$ cat src/rtl/hsem_lock.sv
// rtl/hsem_lock.sv - two-core hardware semaphore block with one-deep wait queue per semaphore
// Core 0's request is applied first each cycle; core 1's sees the result.
module hsem_lock #(
    parameter int NSEM = 8
) (
    input  logic            hclk,
    input  logic            hresetn,
    input  logic            req_valid_0,
    input  logic            req_op_0,
    input  logic [3:0]      req_id_0,
    input  logic            req_valid_1,
    input  logic            req_op_1,
    input  logic [3:0]      req_id_1,
    output logic            grant_0,
    output logic            grant_1,
    output logic            pending_0,
    output logic            pending_1,
    output logic [31:0]     semerr_0,
    output logic [31:0]     semerr_1,
    output logic [NSEM-1:0] owned_0,
    output logic [NSEM-1:0] owned_1
);

    typedef enum logic [2:0] {
        S_FREE    = 3'd0,
        S_OWN0    = 3'd1,
        S_OWN1    = 3'd2,
        S_OWN0_W1 = 3'd3,
        S_OWN1_W0 = 3'd4
    } sem_state_e;

    typedef struct packed {
        sem_state_e nxt;
        logic [3:0] err;
        logic       gnt_self;
        logic       gnt_other;
    } step_t;

    localparam logic [4:0] NSEM_W = 5'(NSEM);

    sem_state_e      st_q   [NSEM];
    sem_state_e      st_mid [NSEM];
    sem_state_e      st_d   [NSEM];
    step_t           r0, r1;
    logic            gnt0_d, gnt1_d;
    logic [3:0]      err0_d, err1_d;
    logic            pend0_now, pend1_now;
    logic            pend0_d, pend1_d;
    logic [NSEM-1:0] own0_d, own1_d;

    // Outcome of one core's request against one semaphore's current state.
    function automatic step_t apply(input sem_state_e st, input logic core,
                                    input logic lock, input logic pend);
        step_t      r;
        sem_state_e own, own_w, oth, oth_w;
        own   = core ? S_OWN1    : S_OWN0;
        own_w = core ? S_OWN1_W0 : S_OWN0_W1;
        oth   = core ? S_OWN0    : S_OWN1;
        oth_w = core ? S_OWN0_W1 : S_OWN1_W0;
        r.nxt       = st;
        r.err       = 4'b0000;
        r.gnt_self  = 1'b0;
        r.gnt_other = 1'b0;
        if (lock) begin
            if (st == own || st == own_w || st == oth_w || pend) begin
                r.err = 4'b0010;
            end else if (st == S_FREE) begin
                r.nxt      = own;
                r.gnt_self = 1'b1;
            end else begin
                r.nxt = oth_w;
            end
        end else begin
            if (st == S_FREE) begin
                r.err = 4'b0100;
            end else if (st == own) begin
                r.nxt = S_FREE;
            end else if (st == own_w) begin
                r.nxt       = oth;
                r.gnt_other = 1'b1;
            end else if (st == oth_w) begin
                r.nxt = oth;
            end else begin
                r.err = 4'b0001;
            end
        end
        return r;
    endfunction

    always_comb begin
        gnt0_d    = 1'b0;
        gnt1_d    = 1'b0;
        err0_d    = 4'b0000;
        err1_d    = 4'b0000;
        r0        = '0;
        r1        = '0;
        pend0_now = 1'b0;
        pend1_now = 1'b0;
        for (int i = 0; i < NSEM; i++) begin
            st_mid[i] = st_q[i];
        end
        for (int i = 0; i < NSEM; i++) begin
            if (st_mid[i] == S_OWN1_W0) pend0_now = 1'b1;
        end
        if (req_valid_0) begin
            if ({1'b0, req_id_0} >= NSEM_W) begin
                err0_d = 4'b1000;
            end else begin
                for (int i = 0; i < NSEM; i++) begin
                    if (4'(i) == req_id_0) begin
                        r0        = apply(st_mid[i], 1'b0, req_op_0, pend0_now);
                        st_mid[i] = r0.nxt;
                        err0_d    = r0.err;
                        gnt0_d    = r0.gnt_self;
                        gnt1_d    = r0.gnt_other;
                    end
                end
            end
        end

        for (int i = 0; i < NSEM; i++) begin
            st_d[i] = st_mid[i];
        end
        for (int i = 0; i < NSEM; i++) begin
            if (st_d[i] == S_OWN0_W1) pend1_now = 1'b1;
        end
        if (req_valid_1) begin
            if ({1'b0, req_id_1} >= NSEM_W) begin
                err1_d = 4'b1000;
            end else begin
                for (int i = 0; i < NSEM; i++) begin
                    if (4'(i) == req_id_1) begin
                        r1      = apply(st_d[i], 1'b1, req_op_1, pend1_now);
                        st_d[i] = r1.nxt;
                        err1_d  = r1.err;
                        gnt1_d  = gnt1_d | r1.gnt_self;
                        gnt0_d  = gnt0_d | r1.gnt_other;
                    end
                end
            end
        end
    end

    always_comb begin
        pend0_d = 1'b0;
        pend1_d = 1'b0;
        own0_d  = '0;
        own1_d  = '0;
        for (int i = 0; i < NSEM; i++) begin
            own0_d[i] = (st_d[i] == S_OWN0) || (st_d[i] == S_OWN0_W1);
            own1_d[i] = (st_d[i] == S_OWN1) || (st_d[i] == S_OWN1_W0);
            if (st_d[i] == S_OWN1_W0) pend0_d = 1'b1;
            if (st_d[i] == S_OWN0_W1) pend1_d = 1'b1;
        end
    end

    always_ff @(posedge hclk or negedge hresetn) begin
        if (!hresetn) begin
            for (int i = 0; i < NSEM; i++) begin
                st_q[i] <= S_FREE;
            end
            grant_0   <= 1'b0;
            grant_1   <= 1'b0;
            pending_0 <= 1'b0;
            pending_1 <= 1'b0;
            semerr_0  <= 32'd0;
            semerr_1  <= 32'd0;
            owned_0   <= '0;
            owned_1   <= '0;
        end else begin
            for (int i = 0; i < NSEM; i++) begin
                st_q[i] <= st_d[i];
            end
            grant_0   <= gnt0_d;
            grant_1   <= gnt1_d;
            pending_0 <= pend0_d;
            pending_1 <= pend1_d;
            semerr_0  <= {28'd0, err0_d};
            semerr_1  <= {28'd0, err1_d};
            owned_0   <= own0_d;
            owned_1   <= own1_d;
        end
    end

endmodule

$ cat config.mk
export PLATFORM = asap7
export DESIGN_NAME = hsem_lock
export DESIGN_NICKNAME = d
export VERILOG_FILES = /design/src/rtl/hsem_lock.sv
export SDC_FILE = /design/constraint.sdc
export NUM_CORES = 1
export LEC_CHECK = 0
export BUFFER_PORTS_ARGS = -buffer_cell BUFx3_ASAP7_75t_R
export CORE_ASPECT_RATIO = 1.4
export CORE_MARGIN = 0.5
export CORE_UTILIZATION = 53
export CORNER = BC
export DETAILED_ROUTE_END_ITERATION = 7
export GPL_ROUTABILITY_DRIVEN = 0
export PLACE_DENSITY_LB_ADDON = 0.08
export SLEW_MARGIN = 30
export SYNTH_ARGS = -nofsm -noshare
export SYNTH_HDL_FRONTEND = slang
export SYNTH_SLANG_ARGS = --single-unit
$ cat constraint.sdc
# times in ps, capacitances in fF
create_clock -name hclk -period 370 [get_ports hclk]
set_input_delay 37 -clock hclk [delete_from_list [all_inputs] [get_ports hclk]]
set_output_delay 37 -clock hclk [all_outputs]
set_load 2 [all_outputs]
# Word-level counts from Yosys, hierarchy flattened
# Index checks and enable logic that the tools add are counted.
word_totals:
  register_bits: 52
  input_bits: 14
  output_inout_bits: 84
  wordCells: 702
classes:
  order_cmp: 2
  n_eq_ne: 94
  muxes: 492
  bitwise_logic: 16
  n_reduce_logical: 82
ops:
  columns: ["cell", "n"]
  rows:
  - ["two-way mux 3 bit", 120]
  - ["two-way mux 1 bit", 316]
  - ["== test 3 x 2 -> 1 bit, second input constant", 40]
  - ["two-way mux 7 bit", 16]
  - ["two-way mux 24 bit", 4]
  - ["two-way mux 4 bit", 20]
  - ["== test 3 bit, second input constant", 24]
  - ["logical OR 1 bit", 64]
  - ["== test 3 x 1 -> 1 bit, second input constant", 16]
  - ["zero test 3 bit", 16]
  - ["== test 3 x 4 -> 1 bit, first input constant", 8]
  - ["two-way mux 2 bit", 16]
  - ["== test 2 x 4 -> 1 bit, first input constant", 4]
  - ["bitwise OR 1 bit", 16]
  - ["== test 1 x 4 -> 1 bit, first input constant", 2]
  - [">= comparator 4 bit, second input constant", 2]
  - ["zero test 4 bit", 2]

# Longest topological paths before layout
# Gate-level depths: netlist (run 1).
depth:
  word_depth: 62
  ltp_mapped: 16
  depth_no_buf: 11

# Worst setup path before layout (run 1)
# OpenSTA, ideal clock, no wires.
synth_path:
  path_type: "reg2reg"
  start: "register st_q[1] (netlist bit)"
  end: "register owned_0[2]"
  setup_ps: 14.6
  arrival_time_ps: 352.7
  required_ps: 355.4
  slack_ps: 2.7
  path_stages_with_launch: 15
  path_buffers: 3
  synth_period_minus_slack_ps: 367.3
  cell_sequence: "DFFASRHQNx1 -> NAND2x1 -> OA22x2 -> AND4x2 -> BUFx6f -> AOI21x1 -> NAND2x1 -> OA222x2 -> AND4x1 -> BUFx6f -> BUFx3 -> OA211x2 -> AO21x1 -> AO21x1 -> AND2x2"
synth_via:
  elab_chain_len: 25
  elab_cells_between_ends: 81
  classes_between: "eq/ne: 15; mux: 50; reduce/logical: 16"
synth_lines:
  columns: ["element", "line_no", "text"]
  rows:
  - ["start, declared", "41", "sem_state_e st_q [NSEM];"]
  - ["start signal, assigned by index", "172", "st_q[i] <= st_d[i];"]
  - ["== test 3 bit", "65, 81, 103", null]
  - ["two-way mux 1 bit", "103", "if (st_mid[i] == S_OWN1_W0) pend0_now = 1'b1;"]
  - ["logical OR 1 bit", "65", "if (st == own || st == own_w || st == oth_w || pend) begin"]
  - ["two-way mux 3 bit", "65", null]
  - ["two-way mux 7 bit", "64", "if (lock) begin"]
  - ["two-way mux 3 bit", "110", "if (4'(i) == req_id_0) begin"]
  - ["two-way mux 24 bit", "106", "if ({1'b0, req_id_0} >= NSEM_W) begin"]
  - ["two-way mux 24 bit *", "105", "if (req_valid_0) begin"]
  - ["(+10 left out)", null, null]
  - ["two-way mux 3 bit", "65", null]
  - ["two-way mux 7 bit", "64", null]
  - ["two-way mux 3 bit", "132", "if (4'(i) == req_id_1) begin"]
  - ["two-way mux 24 bit", "128", "if ({1'b0, req_id_1} >= NSEM_W) begin"]
  - ["two-way mux 24 bit *", "127", "if (req_valid_1) begin"]
  - ["== test 3 x 1 -> 1 bit / == test 3 x 2 -> 1 bit (equally long branches)", "150", "own0_d[i] = (st_d[i] == S_OWN0) || (st_d[i] == S_OWN0_W1);"]
  - ["logical OR 1 bit *", "150", null]
  - ["named net own0_d[2]", "49", "logic [NSEM-1:0] own0_d, own1_d;"]
  - ["end signal, assigned", "180", "owned_0 <= own0_d;"]
  - ["end, declared", "20", "output logic [NSEM-1:0] owned_0,"]
# Mark *: on every way through the listed nets, which the timed path passes. The rest lies on a longest branch.

# Worst setup path in the final report (run 1)
layout_path:
  start: "register st_q[1] (netlist bit)"
  end: "register pending_1"
layout_via:
  elab_chain_len: 32
  elab_cells_between_ends: 192
  classes_between: "eq/ne: 35; mux: 114; reduce/logical: 43"
layout_lines:
  columns: ["element", "line_no", "text"]
  rows:
  - ["== test 3 bit", "65, 81, 103", null]
  - ["two-way mux 1 bit", "103", null]
  - ["logical OR 1 bit", "65", null]
  - ["two-way mux 3 bit", "65", null]
  - ["two-way mux 7 bit", "64", null]
  - ["two-way mux 3 bit", "110", null]
  - ["two-way mux 24 bit", "106", null]
  - ["two-way mux 24 bit *", "105", null]
  - ["(+11 left out)", null, null]
  - ["two-way mux 7 bit", "64", null]
  - ["two-way mux 3 bit", "132", null]
  - ["two-way mux 24 bit", "128", null]
  - ["two-way mux 24 bit *", "127", null]
  - ["== test 3 x 2 -> 1 bit", "153", "if (st_d[i] == S_OWN0_W1) pend1_d = 1'b1;"]
  - ["two-way mux 1 bit (7 in series)", "153", null]
  - ["two-way mux 1 bit *", "153", null]
  - ["named net pend1_d", "48", "logic pend0_d, pend1_d;"]
  - ["end signal, assigned", "177", "pending_1 <= pend1_d;"]
  - ["end, declared", "17", "output logic pending_1,"]
# Marked as above.

==> results.cfg, run 1 <==
[die]
ios = 98
num_rows = 54
dieHeight_um = 15.8
chipWidth_um = 11.6
coreArea_um2 = 153
start_util_pct = 54.2
die_area_um2 = 183

[finish]
fin_cells = 981
fin_util_pct = 62.1
fin_area_um2 = 94.8
fin_nets = 886
layout-drive-gt1-share_pct = 32.5
syn2layout_area_growth_pct = 14.5
fillCellCount = 937
antenna_cells = 0

[yosys]
synth-seq-cells = 52
synth_flop_cell = DFFASRHQNx1
synth-seq-area-share_pct = 23.8
yosys-top-cells-count = INVx1 (85), BUFx2 (83), AND3x1 (62), AND2x2 (54), DFFASRHQNx1 (52)
synth_top_area_share_pct = 23.8
netlist_area_um2 = 82.8
yosysMostFrequentCell = INVx1
synthArstFlopShare_pct = 100
avgSynthCellArea_um2 = 0.113
syn_inst = 735
yosys_warnings = 1
ys_types = 51
synth_area_leaders = DFFASRHQNx1 (24%), BUFx2 (7.3%), AND3x1 (6.5%)
yosysTopAreaCell = DFFASRHQNx1

[worst_setup_path]
rrSetupSlack_ps = 8
r2r_start = st_q[1]
r2r_end = pending_1
crit_path_end_kind = flip-flop
crit_path_start_kind = flip-flop
critPathKind = reg2reg
critPathRequiredTime_ps = 404
critPathMaxFanout = 8
worstPathArrival_ps = 396
worstRegToRegCells = 13

[timing]
max_slew.worst_pin.slew_ps = 213
layout_setup_ws_ps = 7.99
slew_violations = 0
fin_crit_sh_pct = 97.8
rsz0062_at_grt = false
setup_violations = 0
fmax_ghz = 2.76
final-hold-violation-count = 3
whs_ps = -1.53
slew_headroom_pct = 33.6
fin_skew_ps = 4.32
min_period_ps = 362
finalSetupTns_ps = 0

[clock_tree]
cts.htree.levels = 2
cts.sinks = 52
cts_tree = done
clock_latency_ps = 47
clk_path_buf_depth = 2
clockRootBuffer = BUFx4
clk_pin_slew_ps = 25
numCtsBuffers = 5

[power_and_ir_drop]
sw_frac_of_total_pct = 45.1
clockPowerShare_pct = 13.1
power_mw = 1.03
power_leakage_nw = 60.1
seqPwrFrac_pct = 23.6
vdd_drop_max_v = 0.00377
power_frac_comb_pct = 63.3
internal-power_uw = 566
power_switching_uw = 465
power.density_mw_per_mm2 = 10900

[route]
dr.pass1.iters = 4
routed_wl_um = 2330
ant_nets = 0
wl_per_cell_um = 2.38
drt-initial-drc-count = 228
vias = 7527
vias_per_cell = 7.67
drc = 0

[placed_design]
place_area_um2 = 93.0
dp_hpwl_um = 1880
post-place-ws_ps = -3.87
numPortBuffers = 41
dp.cells = 966

[job]
maxCapViolations = 0

[global_route]
grt_usage_pct = 15.2
first_global_vias = 6723
gr-total-overflow = 0
grt_pass1_wl_um = 3460
grt_max_degree = 53

[run_status]
violations = negative hold slack
outcome = finished with violations

[hold_path]
hp-class = in2async
critical path, stage by stage (launching register included):
cell         delay, ps
DFFASRHQNx1         50
NAND2x1             21
OA22x2              25
AND4x2              38
BUFx3               23
AO21x1              17
OR2x2               15
OA222x2             30
AND4x2              34
BUFx4f              20
AO221x1             25
AND2x4              17
AO222x2             18
OR3x2               11
routing by layer:
metal | vias up | wire length [um] | global-route usage, %
M1 | 2728 | - | -
M2 | 3999 | 719 | 31.6
M3 | 671 | 1220 | 33.5
M4 | 129 | 249 | 1.98
M5 | 0 | 145 | 6.38
M6 | 0 | 0 | 0
M7 | - | 0 | 0
cell usage in the layout (no fill, tap or decap), types with 4 or more instances in the layout:
cell type and n:
NOR2x1 23, AND4x1 26, BUFx3 116, OR4x1 23, TIEHIx1 52, NAND3x1 5, AO32x1 14, AO221x1 15
BUFx6f 5, OAI21x1 14, OA33x2 6, AND2x2 54, INVx1 85, OA211x2 13, OR3x1 29, OR2x2 18
AOI21x1 11, DFFASRHQNx1 52, OA21x2 28, NAND2x1 50, XOR2x2 5, OA22x2 4, AND5x1 8, AO21x1 49
AND3x1 62, BUFx4 5, TIELOx1 56, AO33x2 4
power by group through the flow:
stage | sequential, mW | clock [mW] | combinational, mW
after floorplan | 0.251 | 0 | 0.501
after global placement | 0.249 | 0 | 0.627
after detailed placement | 0.249 | 0 | 0.632
after CTS | 0.244 | 0.137 | 0.636
after global routing | 0.246 | 0.143 | 0.671
final | 0.243 | 0.135 | 0.653
cell families (layout without fill, tap and decap cells):
kind of cell | after synthesis | in the layout | synth area share, %
other | 2 | 108 | 0.106
AO/OA/AOI/OAI | 177 | 177 | 25.2
XOR/XNOR | 6 | 6 | 1.16
flip-flops | 52 | 52 | 23.8
AND/OR/NAND/NOR | 313 | 314 | 35.4
buffers and inverters | 185 | 216 | 14.3
final cells by class:
type	count	area, um^2	share of cell area [%]
clock buffers	6	0.744	0.784
clock inverters	2	0.408	0.430
inverters	85	3.72	3.92
multi-input cells	497	51.3	54.1
flip-flops and latches	52	19.7	20.8
well taps	108	3.15	3.32
tie cells	108	4.72	4.98
repair buffers	123	11.1	11.7
how the worst max path moves through the flow:
stage / startpoint / endpoint / depth (start not counted)
after floorplan: st_q[1] / owned_0[2] / 14
after global placement: st_q[15] / pending_1 / 13
after detailed placement: st_q[15] / pending_1 / 13
after CTS: st_q[1] / pending_1 / 13
after global routing: st_q[1] / pending_1 / 13
final: st_q[1] / pending_1 / 13
flip-flops by register name (all words and copies together), names as in the netlist:
signal     count
st_q          24
pending_0      1
semerr_1       4
owned_1        8
owned_0        8
semerr_0       4
grant_0        1
grant_1        1
pending_1      1
what timing repair did:
action / in CTS / in global routing
gates resized for setup: 1 / 1
hold buffers: 0 / 1
cloned: 0 / 1
pin swaps: 0 / 3
hold endpoints to repair: 0 / 6
setup endpoints to repair: 7 / 3
setup buffers: 1 / 4
Power figures use the tool's default switching activity.
==> run 2: changes to the inputs <==
CORE_MARGIN = default   (was 0.5)
==> run 2 against run 1 <==
The flow now finishes without violations; combinational power decreased by 3.2%; sequential power increased by 2%; die area is 16% higher; sequential cell count did not move; global-route usage down 2.1 points; critical endpoint unchanged; register-to-register slack hardly changed; setup slack better by 0.44 ps; first-iteration DRC count up 21%.
==> results.cfg, run 2 (same netlist as run 1, synthesis figures left out) <==
[route]
dr.pass1.iters = 4
wl_m4_um = 252
drt-initial-drc-count = 276
drc = 0
routed_wl_um = 2390
vias_per_cell = 7.79
drt-m2-wl_um = 739
wl_per_cell_um = 2.46
ant_nets = 0
vias = 7559
wl_m3_um = 1250

[job]
maxCapViolations = 0

[worst_setup_path]
rrSetupSlack_ps = 8
critPathRequiredTime_ps = 403
cpPeakStageDelay_ps = 54
crit_chain = NAND2x1, OA22x2, AND4x2, BUFx3, AO32x1, OR2x2, OA222x2, AND4x2, BUFx3, AO221x1, AND2x4, AO222x2, OR3x2
crit_path_start_kind = flip-flop
critPathKind = reg2reg
cp_top_family = simple AND/OR/NAND/NOR gates
worstPathArrival_ps = 395
cp.buffers_inverters = 2
worstRegToRegCells = 13
crit_path_end_kind = flip-flop
crit_path_start = st_q[0]
r2r_end = pending_1
critPathMaxFanout = 9
crit_slowest_cell = DFFASRHQNx1
r2r_start = st_q[0]

[finish]
layout_commonest_cell = BUFx3
mostFrequentLayoutCells = BUFx3 (109), INVx1 (85), AND3x1 (62)
syn2layout_area_growth_pct = 12.8
fin_util_pct = 60.9
fin_area_um2 = 93.4
largest_reg_flops = 24
top_register = st_q
reg_top3 = st_q (24), owned_0 (8), owned_1 (8)
fin_nets = 875
antenna_cells = 0
layout-drive-gt1-share_pct = 31.9
fillCellCount = 930

[clock_tree]
cts.htree.levels = 2
clock_latency_ps = 46
clk_pin_slew_ps = 23
cts_tree = done
cts.sinks = 52
numCtsBuffers = 5
clk_path_buf_depth = 2
clockRootBuffer = BUFx4

[timing]
final-hold-violation-count = 0
slew_violations = 0
setup_violations = 0
finalSetupTns_ps = 0
fin_skew_ps = 5.30
fmax_ghz = 2.77
max_slew.worst_pin.slew_ps = 142
rsz0062_at_grt = false
slew_headroom_pct = 55.6
fin_crit_sh_pct = 97.7
whs_ps = 3.58
min_period_ps = 362

[global_route]
first_global_vias = 6683
gr-total-overflow = 0
grt_pass1_wl_um = 3500
grt_max_degree = 53
grt_usage_pct = 13.0

[run_status]
outcome = finished clean

[power_and_ir_drop]
power_switching_uw = 459
power_leakage_nw = 58.4
internal-power_uw = 537
vdd_drop_max_v = 0.00450
power_frac_comb_pct = 63.5
power.density_mw_per_mm2 = 10700
seqPwrFrac_pct = 24.9
power_uw = 996
clockPowerShare_pct = 11.6
sw_frac_of_total_pct = 46.1

[placed_design]
numPortBuffers = 41
dp_hpwl_um = 1930
place_area_um2 = 92.2

[die]
die_area_um2 = 211
num_rows = 54
coreArea_um2 = 154
chipWidth_um = 12.6
ios = 98
start_util_pct = 54.0
dieHeight_um = 16.8

[hold_path]
hp-class = in2async
run 2: what timing repair did:
item | 4_1_cts | 5_1_grt
setup buffers | 0 | 5
endpoints found under the setup margin | 0 | 3
gates resized for setup | 0 | 2
hold buffers | 0 | 0
run 2: power groups by stage:
stage	combinational [mW]	clock (mW)	sequential, mW
floorplan	0.501	0	0.251
global placement	0.609	0	0.254
detailed placement	0.613	0	0.255
CTS	0.615	0.118	0.249
global route	0.649	0.123	0.250
finish	0.632	0.116	0.248
run 2: area by class of cell:
cell class                 instances  area, um^2  share of cell area (%)
clock inverter                     2       0.190                   0.203
timing repair buffer             113        10.1                    10.8
tie                              108        4.72                    5.06
multi-input combinational        496        51.2                    54.8
tap                              108        3.15                    3.37
inverter                          85        3.72                    3.98
sequential                        52        19.7                    21.1
clock buffer                       6       0.583                   0.624
run 2: metrics by stage:
| step | instances | setup WS (ps) |
|---|---|---|
| after floorplan | 841 | 2.70 |
| after global placement | 957 | 10.6 |
| final | 970 | 8.43 |
| after CTS | 965 | 1.28 |
| after detailed placement | 957 | 4.52 |
| after global routing | 970 | 1.97 |
run 2: worst max path at each step:
| stage | to | slack, ps | cells past startpoint |
|---|---|---|---|
| 2_1_floorplan | owned_0[2] | 3 | 14 |
| 3_3_place_gp | pending_1 | 11 | 12 |
| 3_5_place_dp | pending_1 | 5 | 13 |
| 4_1_cts | pending_1 | 1 | 13 |
| 5_1_grt | pending_1 | 2 | 13 |
| 6_report | pending_1 | 8 | 13 |
run 2: metal layers:
layer  track usage [%]  share of wire [%]  vias to the layer above
M6                   0                  0                        0
M5                5.28                6.1                        0
M7                   0                  0                        -
M2                26.0                 31                     4055
M4                2.56                 11                      108
M1                   -                  -                     2703
M3                29.2                 52                      693
